**src/rtl/wb_seq_ctrl_pkg.sv**
```systemverilog
// Shared Y86-64 write-back definitions: status codes, register IDs, icodes and the sequencer FSM states.
package wb_seq_ctrl_pkg;

  typedef enum logic [2:0] {
    STAT_AOK = 3'd1,
    STAT_HLT = 3'd2,
    STAT_ADR = 3'd3,
    STAT_INS = 3'd4
  } stat_t;

  localparam logic [3:0] RNONE = 4'hF;

  localparam logic [3:0] IHALT   = 4'h0;
  localparam logic [3:0] INOP    = 4'h1;
  localparam logic [3:0] IRRMOVQ = 4'h2;
  localparam logic [3:0] IIRMOVQ = 4'h3;
  localparam logic [3:0] IRMMOVQ = 4'h4;
  localparam logic [3:0] IMRMOVQ = 4'h5;
  localparam logic [3:0] IOPQ    = 4'h6;
  localparam logic [3:0] IJXX    = 4'h7;
  localparam logic [3:0] ICALL   = 4'h8;
  localparam logic [3:0] IRET    = 4'h9;
  localparam logic [3:0] IPUSHQ  = 4'hA;
  localparam logic [3:0] IPOPQ   = 4'hB;

  typedef enum logic [1:0] {
    ST_RUN  = 2'd0,
    ST_WR_M = 2'd1,
    ST_STOP = 2'd2
  } state_t;

endpackage

```
**src/rtl/wb_seq_ctrl_stat_decode.sv**
```systemverilog
// Combinational status priority encoder: memory error, then invalid instruction, then halt.
// Zero latency; no flow control of its own, so other pipeline stages can reuse it.
module wb_seq_ctrl_stat_decode
  import wb_seq_ctrl_pkg::*;
(
  input  logic [3:0] icode_i,
  input  logic       instr_valid_i,
  input  logic       imem_error_i,
  input  logic       dmem_error_i,
  output stat_t      stat_o
);

  always_comb begin
    stat_o = STAT_AOK;
    if (imem_error_i || dmem_error_i) begin
      stat_o = STAT_ADR;
    end else if (!instr_valid_i) begin
      stat_o = STAT_INS;
    end else if (icode_i == IHALT) begin
      stat_o = STAT_HLT;
    end
  end

endmodule

```
**src/rtl/wb_seq_ctrl.sv**
```systemverilog
// Write-back sequencer: one registered write 1 cycle after accept; a second valM write follows for dual-dest ops.
// Not ready while the second write is pending or after a fault; a valid input that is not accepted is dropped.
module wb_seq_ctrl
  import wb_seq_ctrl_pkg::*;
(
  input  logic        clk_i,
  input  logic        rst_n_i,
  input  logic        wb_valid_i,
  output logic        wb_ready_o,
  input  logic [3:0]  icode_i,
  input  logic [3:0]  dstE_i,
  input  logic [3:0]  dstM_i,
  input  logic [63:0] valE_i,
  input  logic [63:0] valM_i,
  input  logic        instr_valid_i,
  input  logic        imem_error_i,
  input  logic        dmem_error_i,
  output logic        rf_we_o,
  output logic [3:0]  rf_waddr_o,
  output logic [63:0] rf_wdata_o,
  output logic [2:0]  stat_o,
  output logic        halted_o
);

  state_t      state_q, state_d;
  stat_t       stat_q;
  stat_t       stat_dec;
  logic        we_q, we_d;
  logic [3:0]  waddr_q, waddr_d;
  logic [63:0] wdata_q, wdata_d;
  logic [3:0]  pend_addr_q;
  logic [63:0] pend_data_q;
  logic        accept;
  logic        e_vld, m_vld;

  wb_seq_ctrl_stat_decode u_stat_decode (
    .icode_i       (icode_i),
    .instr_valid_i (instr_valid_i),
    .imem_error_i  (imem_error_i),
    .dmem_error_i  (dmem_error_i),
    .stat_o        (stat_dec)
  );

  assign wb_ready_o = (state_q == ST_RUN);
  assign accept     = wb_valid_i && wb_ready_o;
  assign e_vld      = (dstE_i != RNONE);
  assign m_vld      = (dstM_i != RNONE);

  always_ff @(posedge clk_i or negedge rst_n_i) begin
    if (!rst_n_i) begin
      state_q     <= ST_RUN;
      stat_q      <= STAT_AOK;
      we_q        <= 1'b0;
      waddr_q     <= RNONE;
      wdata_q     <= '0;
      pend_addr_q <= RNONE;
      pend_data_q <= '0;
    end else begin
      state_q <= state_d;
      we_q    <= we_d;
      waddr_q <= waddr_d;
      wdata_q <= wdata_d;
      if (accept) begin
        stat_q      <= stat_dec;
        pend_addr_q <= dstM_i;
        pend_data_q <= valM_i;
      end
    end
  end

  always_comb begin
    state_d = state_q;
    we_d    = 1'b0;
    waddr_d = waddr_q;
    wdata_d = wdata_q;
    unique case (state_q)
      ST_RUN: begin
        if (accept) begin
          if (stat_dec != STAT_AOK) begin
            state_d = ST_STOP;
          end else if (e_vld && m_vld && (dstE_i != dstM_i)) begin
            state_d = ST_WR_M;
            we_d    = 1'b1;
            waddr_d = dstE_i;
            wdata_d = valE_i;
          end else if (m_vld) begin
            // Covers dstE==dstM: the memory value wins the single write.
            we_d    = 1'b1;
            waddr_d = dstM_i;
            wdata_d = valM_i;
          end else if (e_vld) begin
            we_d    = 1'b1;
            waddr_d = dstE_i;
            wdata_d = valE_i;
          end
        end
      end
      ST_WR_M: begin
        state_d = ST_RUN;
        we_d    = 1'b1;
        waddr_d = pend_addr_q;
        wdata_d = pend_data_q;
      end
      ST_STOP: state_d = ST_STOP;
      default: state_d = ST_RUN;
    endcase
  end

  assign rf_we_o    = we_q;
  assign rf_waddr_o = waddr_q;
  assign rf_wdata_o = wdata_q;
  assign stat_o     = stat_q;
  assign halted_o   = (state_q == ST_STOP);

endmodule

```
**config.mk**
```make
export PLATFORM = ihp-sg13g2
export DESIGN_NAME = wb_seq_ctrl
export DESIGN_NICKNAME = d
export VERILOG_FILES = /design/src/rtl/wb_seq_ctrl_pkg.sv /design/src/rtl/wb_seq_ctrl_stat_decode.sv /design/src/rtl/wb_seq_ctrl.sv
export SDC_FILE = /design/constraint.sdc
export NUM_CORES = 1
export LEC_CHECK = 0
export BUFFER_PORTS_ARGS = -buffer_cell sg13g2_buf_2
export CELL_PAD_IN_SITES_DETAIL_PLACEMENT = 0
export CELL_PAD_IN_SITES_GLOBAL_PLACEMENT = 2
export CORE_MARGIN = 20
export CORE_UTILIZATION = 35
export DETAILED_ROUTE_END_ITERATION = 10
export HOLD_SLACK_MARGIN = 0.1
export PLACE_DENSITY = 0.78
export SLEW_MARGIN = 10
export SYNTH_ARGS = -nofsm -noshare
export SYNTH_HDL_FRONTEND = slang
export SYNTH_SLANG_ARGS = --single-unit
```
**constraint.sdc**
```tcl
create_clock -name clk_i -period 1.4 [get_ports clk_i]
set_clock_uncertainty 0.2 [all_clocks]
set_input_delay 0 -clock clk_i [delete_from_list [all_inputs] [get_ports clk_i]]
set_output_delay 0 -clock clk_i [all_outputs]
set_load 0.005 [all_outputs]
```
== Yosys cells after proc, flatten, opt, wreduce, memory -nomap -nowiden ==
Index checks and enable logic that the tools add are counted.

* Bits in registers: 142
* Input port bits: 146
* Output and inout port bits: 74
* Word-level logic and storage cells: 51

* Equal/unequal tests: 10
* Multiplexer cells: 25
* Reduce and logical (&&, ||, !) cells: 9

{| class="wikitable"
|+ Operators by type and width
! kind !! count
|-
| two-way mux 64 bit || 5
|-
| case mux 64 bit (2 select lines) || 1
|-
| two-way mux 4 bit || 5
|-
| two-way mux 2 bit || 4
|-
| != test 4 bit (second input constant) || 2
|-
| case mux 4 bit (2 select lines) || 1
|-
| two-way mux 3 bit || 2
|-
| != test 3 x 1 -> 1 bit (second input constant) || 2
|-
| two-way mux 1 bit || 5
|-
| zero test 4 bit || 1
|-
| != test 4 x 1 -> 1 bit (second input constant) || 1
|-
| != test 4 bit || 1
|-
| case mux 2 bit (2 select lines) || 1
|-
| AND reduction 4 bit || 1
|-
| logical AND 1 bit || 3
|-
| equality test 2 x 1 -> 1 bit (second input constant) || 1
|-
| equality test 2 bit (second input constant) || 1
|-
| zero test 2 bit || 1
|-
| != test 2 x 1 -> 1 bit (second input constant) || 1
|-
| != test 2 bit (second input constant) || 1
|-
| case mux 1 bit (2 select lines) || 1
|-
| AND reduction 2 bit || 1
|-
| nonzero test 2 bit || 1
|-
| logical OR 1 bit || 1
|}

== Longest topological paths before layout ==
Gate-level depths: netlist (run 1).

* Depth after elaboration: 8
* Depth in mapped cells: 9
* Gate-level depth less buffers: 5

== Cells and area by module ==
A second synthesis (run 1) with hierarchy kept.

* Cells, all modules: 794
* Area, all modules: 13,918.3 um2

{| class="wikitable"
|+ Modules (own cells, without submodules)
! module !! times used !! cells each !! area an instance (um2) !! sequential area each (um2)
|-
| wb_seq_ctrl || 1 || 787 || 13,845.7 || 6,956.4
|-
| wb_seq_ctrl_stat_decode || 1 || 7 || 72.6 || 0.0
|}

== Least setup slack after synthesis (run 1) ==
Ideal clock, no wire load.

* Path kind: reg2reg
* From: register state_q[0]
* To: register wdata_q[36], in the netlist rf_wdata_o[36]
* Library setup time: 0.119 ns
* Arrival: 0.951 ns
* Data required time: 1.081 ns
* Setup slack: 0.130 ns
* Stages on the path, launching flop included: 10
* Buffers on the path: 4
* Period minus slack after synthesis: 1.270 ns
* Path through: dfrbpq_1 buf_8 nor2b_1 buf_4 or2_1 buf_8 buf_8 nor3_1 nor4_2 a21o_1

* Longest elaborated chain between the ends: 4
* Elaborated cells on any way between the ends: 9
* Classes of those cells: eq/ne: 4; mux: 1; reduce/logical: 4

{| class="wikitable"
|+ Ends and longest elaborated chain
! item !! RTL line !! RTL
|-
| start: declaration || wb_seq_ctrl.sv:25 || <nowiki>state_t state_q, state_d;</nowiki>
|-
| start signal: assignment || wb_seq_ctrl.sv:59 || <nowiki>state_q <= state_d;</nowiki>
|-
| zero test 2 bit || wb_seq_ctrl.sv:44, wb_seq_ctrl.sv:76 ||
|-
| logical AND 1 bit || wb_seq_ctrl.sv:45 || <nowiki>assign accept = wb_valid_i && wb_ready_o;</nowiki>
|-
| != test 2 x 1 -> 1 bit (no source line) || - ||
|-
| AND reduction 4 bit (no source line) || - ||
|-
| end signal: assignment || wb_seq_ctrl.sv:62 || <nowiki>wdata_q <= wdata_d;</nowiki>
|-
| end: declaration || wb_seq_ctrl.sv:30 || <nowiki>logic [63:0] wdata_q, wdata_d;</nowiki>
|}

Parallel ways exist; a longest one is shown, timed or not.
A chain may end at the register's enable or synchronous reset.

== Worst setup path after layout (run 1) ==
* From: input icode_i[1]
* To: register state_q[1]

* Longest elaborated chain between the ends: 8
* Elaborated cells on any way between the ends: 10
* Classes of those cells: eq/ne: 2; mux: 6; reduce/logical: 2

{| class="wikitable"
|+ Ends and longest elaborated chain
! item !! RTL line !! RTL
|-
| start: declaration || wb_seq_ctrl.sv:10 || <nowiki>input logic [3:0] icode_i,</nowiki>
|-
| zero test 4 bit * || wb_seq_ctrl_stat_decode.sv:19 || <nowiki>end else if (icode_i == IHALT) begin</nowiki>
|-
| two-way mux 2 bit * || wb_seq_ctrl_stat_decode.sv:19 ||
|-
| two-way mux 3 bit * || wb_seq_ctrl_stat_decode.sv:17 || <nowiki>end else if (!instr_valid_i) begin</nowiki>
|-
| two-way mux 3 bit * || wb_seq_ctrl_stat_decode.sv:15 || <nowiki>if (imem_error_i || dmem_error_i) begin</nowiki>
|-
| != test 3 x 1 -> 1 bit * || wb_seq_ctrl.sv:79 || <nowiki>if (stat_dec != STAT_AOK) begin</nowiki>
|-
| two-way mux 2 bit || wb_seq_ctrl.sv:79 ||
|-
| two-way mux 2 bit || wb_seq_ctrl.sv:78 || <nowiki>if (accept) begin</nowiki>
|-
| case mux 2 bit (2 select lines) || wb_seq_ctrl.sv:76 || <nowiki>unique case (state_q)</nowiki>
|}

Every way passes the cells marked *; elsewhere a longest branch is shown, timed or not. The select of a mux whose other input is x is not followed.

==> metrics, run 1 <==
status=complete, but fails checks; failing checks=fanout limit; Core Box Area=about 47000 um2; TNS Setup=0 ps; GRT busiest layer=Metal2; Tap Cells=0; DRT Metal2 WL=between 20 and 25 mm; Critical Path RT=approximately 1400 ps; grt total ovfl=0; Clk pwr share=0.386; Lkg Pwr=approximately 1.6 uW; overall power=around 13000 uW; Metal4 usage=0.000979; Synth Instances=about 880; Syn Std Cell Area=approximately 17000 um2; share of layout cells above drive strength 1=0.351; largest net degree at the start of global routing=17; sw frac=0.178; crit path buf inv count=4; sequential share of power=0.492; sw power=~2300 uW; syn avg cell area=18.9 um2; final WL=~45 mm; row count=57; Comb power frac=0.121; sequential element share of the synthesized area=0.416; CP top delay family=buffers and inverters; CP startpoint kind=input port; GPL Wtd Cong=~0.55; antenna violations before repair=0; Post-DP HPWL=approximately 33 mm; drt pass-1 iters=4; maximum fanout along the worst path=2; Starting Density=0.355; Fin. Hold Viols=0; P_int=~11000 uW; DR vias=8863; number of global-route vias before repair=9699; Period minus WS final=roughly 1400 ps; Clk Latency, worst-skew pair=360 ps; # clock sinks=around 140; crit path cell chain=dlygate4sd3_1 > buf_2 > nor4_2 > buf_2 > nor2_2 > nand2b_1 > a21oi_1 > dlygate4sd3_1 > nor2_1; clk root buf=buf_8; NumNets Final=approximately 1700; Crit-path slowest cell=dlygate4sd3_1; CTS tree=done; design area=25400 um2; PwrDens=between 500 and 600 nW/um2; Final ANT Viol Nets=0; initial drt markers=459; WL Metal4=around 960 um; first-pass GRT wire length=68.0 mm; Syn Nets=roughly 1000; slowest stage delay, CP=approximately 380 ps; CP arrival=roughly 1400 ps; critical path class=in2reg; io pins=220; worst hold-check path type=reg2reg; Slew HR=0.896; FMAX=roughly 720 MHz; Post-DP Area=slightly below 20000 um2; H-tree depth=5; total die area=between 60000 and 70000 um2; YS warnings=1; Clock transition at path regs=about 30 ps; Final Cycle Share=0.995; GRT Total Usage=0.0882; antenna cells=0; Metal3 Track Usage GR=0.143; VDD IR max=between 10000 and 15000 uV; Max Transition Viols Final=0; Via density=5.78; Distinct cells, synth=29; port bufs=219; Die Wd=approximately 260 um; Slew @ Worst Pin=260 ps; RSZ-0062 raised after global routing=true; final setup fails=0; drt drc=0; CTS buffer count=49; max-fanout violation count=1; Crit. End Element=flip-flop; Die Ht=approximately 260 um; flops & latches, synth=~140; Metal3 Routed Length=approximately 20 mm; global routing usage on Metal2=0.216; post-DR wirelength/cell=a little under 30 um; Layout area overhead=51.8%; max cap viols=0; clock buffer depth=3
-- what timing repair did --
item / CTS / global route
pin swaps: 0 / 13
hold buffers: 240 / 10
endpoints found under the hold margin: 250 / 8
endpoints found under the setup margin: 62 / 59
resized for setup: 2 / 45
setup buffers: 0 / 6
-- final timing paths --
kind	end	startpoint	cells past startpoint	slack [ps]
worst max register to register	rf_wdata_o[19]$_DFFE_PN0P_	state_q[0]$_DFFE_PN0P_	8	30
worst max-delay path	state_q[1]$_DFFE_PN0P_	icode_i[1]	9	7
worst min-delay path	rf_wdata_o[52]$_DFFE_PN0P_	rf_wdata_o[52]$_DFFE_PN0P_	1	110
max in group asynchronous	rf_wdata_o[10]$_DFFE_PN0P_	rst_n_i	4	420
min in group asynchronous	pend_data_q[39]$_DFFE_PN0P_	rst_n_i	3	170
worst min register to register	rf_wdata_o[52]$_DFFE_PN0P_	rf_wdata_o[52]$_DFFE_PN0P_	1	110
-- layer usage --
layer,up-vias,part of all wire
Metal5,-,0
Metal4,0,0.021
Metal3,160,0.44
Metal2,4072,0.54
Metal1,4631,-
-- power groups by stage --
stage	sequential, uW	clock (uW)	combinational [uW]
floorplan	6310	0	569
global placement	6360	0	1090
detailed placement	6360	0	1100
CTS	6320	5030	1510
global route	6350	5230	1670
finish	6320	4960	1550
-- cells in the final DEF, fill, tap and decap left out, types with 64 or more instances in the layout --
| cell | synthesis | final |
|---|---|---|
| nand3b_1 | 64 | 64 |
| buf_1 | 1 | 87 |
| a21o_1 | 64 | 64 |
| dlygate4sd3_1 | 0 | 249 |
| buf_8 | 30 | 85 |
| inv_1 | 71 | 85 |
| nor3_1 | 80 | 64 |
| a22oi_1 | 64 | 64 |
| dfrbpq_1 | 142 | 142 |
| nor3_2 | 50 | 66 |
| mux2_1 | 65 | 65 |
| a21oi_1 | 71 | 65 |
| buf_2 | 19 | 272 |
-- cells in the mapped netlist --
master / n / share of area
mux2_1: 65 / 0.071
a21oi_2: 2 / 0.0017
nand3_1: 5 / 0.0027
or2_1: 2 / 0.0011
nand2b_1: 7 / 0.0038
nor3_2: 50 / 0.049
buf_1: 1 / 0.00043
or4_1: 1 / 0.00087
nand2_2: 1 / 0.00065
nor4_1: 4 / 0.0026
and4_1: 3 / 0.0026
a21oi_1: 71 / 0.039
buf_4: 36 / 0.031
nor4_2: 61 / 0.079
inv_1: 71 / 0.023
a22oi_1: 64 / 0.042
xnor2_1: 4 / 0.0035
nor2b_1: 2 / 0.0011
o21ai_1: 9 / 0.0049
nand2_1: 4 / 0.0017
buf_16: 9 / 0.024
nand3b_1: 64 / 0.049
nor2_1: 10 / 0.0043
nor3_1: 80 / 0.043
buf_8: 30 / 0.042
dfrbpq_1: 142 / 0.42
buf_2: 19 / 0.010
nand4_1: 2 / 0.0013
a21o_1: 64 / 0.049
-- sequential cells by signal, summed over array words and instances (netlist names) --
register / flops
pend_addr_q: 4
pend_data_q: 64
rf_waddr_o: 4
rf_wdata_o: 64
rf_we_o: 1
stat_o: 3
state_q: 2
-- final cells by class --
type	count	area (um2)
Clock buffer	49	1500
Clock inverter	14	76.2
Fill cell	2503	21700
Inverter	71	386
Multi-Input combinational cell	575	7750
Sequential cell	142	6960
Timing Repair Buffer	683	8730
-- cell families after synthesis --
family,count (synthesis),synth area share
buffers and inverters,166,0.132
XOR/XNOR,4,0.00347
multiplexers,65,0.0705
AND/OR/NAND/NOR,296,0.243
AO/OA/AOI/OAI,210,0.135
flip-flops,142,0.416
-- per-stage QoR --
stage          utilization  hold slack, ps  std cells  worst slack, ps
2_1_floorplan            -            -128        883              130
3_3_place_gp         0.412           -20.6       1215             -125
3_5_place_dp         0.412           -17.9       1216             -262
4_1_cts              0.529             100       1519             11.3
5_1_grt              0.540             102       1534            -40.1
6_report             0.540             105       1534             7.19
Power figures use the tool's default switching activity.
==> run 2: changes to the inputs <==
clock period = 1.8 ns   (was 1.4 ns; I/O delays follow)
==> metrics, run 2 (synthesis results as in run 1) <==
PwrDens=404 nW/um2 (-20%); clock buffer depth=3 (unchanged); Slew @ Worst Pin=274 ps (+14.7 ps); drt drc=0 (unchanged); Post-DP Area=18600 um2 (-4.4%); Max Transition Viols Final=0 (unchanged); GPL Wtd Cong=0.543 (-0.84%); Period minus WS final=1800 ps; number of global-route vias before repair=9650 (-0.51%); max cap viols=0 (unchanged); Fin. Hold Viols=0 (unchanged); Starting Density=0.355 (unchanged); Metal4 usage=0.00346 (+0.00248); NumNets Final=1674 (+0.36%); VDD IR max=5310 uV (-47%); Lkg Pwr=1.63 uW (+1.2%); Layout area overhead=48.0%; final setup fails=0 (unchanged); antenna cells=0 (unchanged); CTS tree=done; TNS Setup=0 ps (unchanged); max-fanout violation count=1 (unchanged); io pins=220 (unchanged); largest net degree at the start of global routing=17 (unchanged); Crit. End Element=flip-flop; GRT busiest layer=Metal2; RSZ-0062 raised after global routing=false; design area=24800 um2 (-2.5%); global routing usage on Metal2=0.205 (-0.0106); Die Wd=259 um (unchanged); DR vias=9049 (+2.1%); # clock sinks=142 (unchanged); Metal3 Track Usage GR=0.146 (+0.00304); final WL=45.7 mm (+0.43%); share of layout cells above drive strength 1=0.279 (-0.0715); initial drt markers=353 (-23%); drt pass-1 iters=4 (unchanged); H-tree depth=5 (unchanged); critical path class=in2reg; Die Ht=259 um (unchanged); Critical Path RT=1860 ps (+420 ps); Tap Cells=0 (unchanged); Slew HR=0.891 (-0.00586); GRT Total Usage=0.0872 (-0.000939); FMAX=approximately 560 MHz; grt total ovfl=0 (unchanged); CP arrival=1860 ps (+430 ps); R2R Setup Slk=140 ps (+110 ps); CP startpoint kind=input port; CTS buffer count=49 (unchanged); Core Box Area=47100 um2 (unchanged); clk root buf=buf_8; final core occ=0.526 (-0.0137); Final Cycle Share=0.997; port bufs=219 (unchanged); Clk Latency, worst-skew pair=370 ps (about the same); Post-DP HPWL=32.7 mm (-1.2%); Clock transition at path regs=30 ps (about the same); Via density=5.88 (+1.7%); row count=57 (unchanged); commonest non-fill, non-tap cells in the layout=dlygate4sd3_1 (280), buf_2 (244), buf_1 (146); antenna violations before repair=0 (unchanged); total die area=66900 um2 (unchanged); Final ANT Viol Nets=0 (unchanged); status=complete, but fails checks; failing checks=fanout limit; maximum fanout along the worst path=7 (+5); most common cell after layout, fill and taps aside=dlygate4sd3_1; first-pass GRT wire length=67.5 mm (-0.64%); worst hold-check path type=reg2reg; post-DR wirelength/cell=29.7 um (about the same)
run 2: cell count changes in the layout (fill, tap and decap cells not counted), sizes merged:
cell | previous run | this run
buf | 483 | 458
dlygate4sd3 | 249 | 280
run 2: through the flow:
step / power, uW / cells / hold WS [ps] / setup slack (ps)
2_1_floorplan: 5350 / 883 / -128 / 530
3_3_place_gp: 5760 / 1196 / -23.2 / 218
3_5_place_dp: 5770 / 1197 / -24.0 / 162
4_1_cts: 10000 / 1502 / 102 / 47.5
5_1_grt: 10400 / 1540 / 89.2 / 17.9
6_report: 10000 / 1540 / 107 / 4.64
run 2: repair_timing:
action	4_1_cts	5_1_grt
gates resized for setup	0	10
hold endpoints to repair	221	26
hold buffers	242	38
endpoints found under the setup margin	0	9
setup buffers	0	0
run 2: cell type report:
type | instances | area (um2)
Clock inverter | 14 | 76.2
Multi-Input combinational cell | 575 | 7590
Clock buffer | 49 | 1500
Fill cell | 2549 | 22300
Sequential cell | 142 | 6960
Timing Repair Buffer | 689 | 8240
Inverter | 71 | 386
run 2: metal layers:
metal	vias up	routed length, um	part of all wire
Metal2	4250	23600	0.52
Metal1	4653	-	-
Metal4	0	1090	0.024
Metal5	-	0	0
Metal3	146	21000	0.46
run 2: final timing paths:
check / from / end / cells after the start
hold reg to reg: rf_wdata_o[50]$_DFFE_PN0P_ / rf_wdata_o[50]$_DFFE_PN0P_ / 1
setup reg to reg: state_q[1]$_DFFE_PN0P_ / rf_wdata_o[32]$_DFFE_PN0P_ / 8
min in group asynchronous: rst_n_i / pend_data_q[43]$_DFFE_PN0P_ / 4
max in group asynchronous: rst_n_i / rf_wdata_o[18]$_DFFE_PN0P_ / 6
hold / removal: rf_wdata_o[50]$_DFFE_PN0P_ / rf_wdata_o[50]$_DFFE_PN0P_ / 1
setup / recovery: dstM_i[2] / rf_wdata_o[33]$_DFFE_PN0P_ / 10
run 2: worst max-delay path, cell delays in order:
cell and delay, ps:
dlygate4sd3_1 370, buf_2 110, and4_1 250, buf_1 220
buf_1 150, a21oi_1 80, a22oi_1 110, nor4_2 70
dlygate4sd3_1 380, a21o_1 100
run 2: report_power, final:
group          switching, uW  internal, uW
Combinational            450           787
Sequential               133          4780
Clock                   1200          2660
Total                   1780          8220
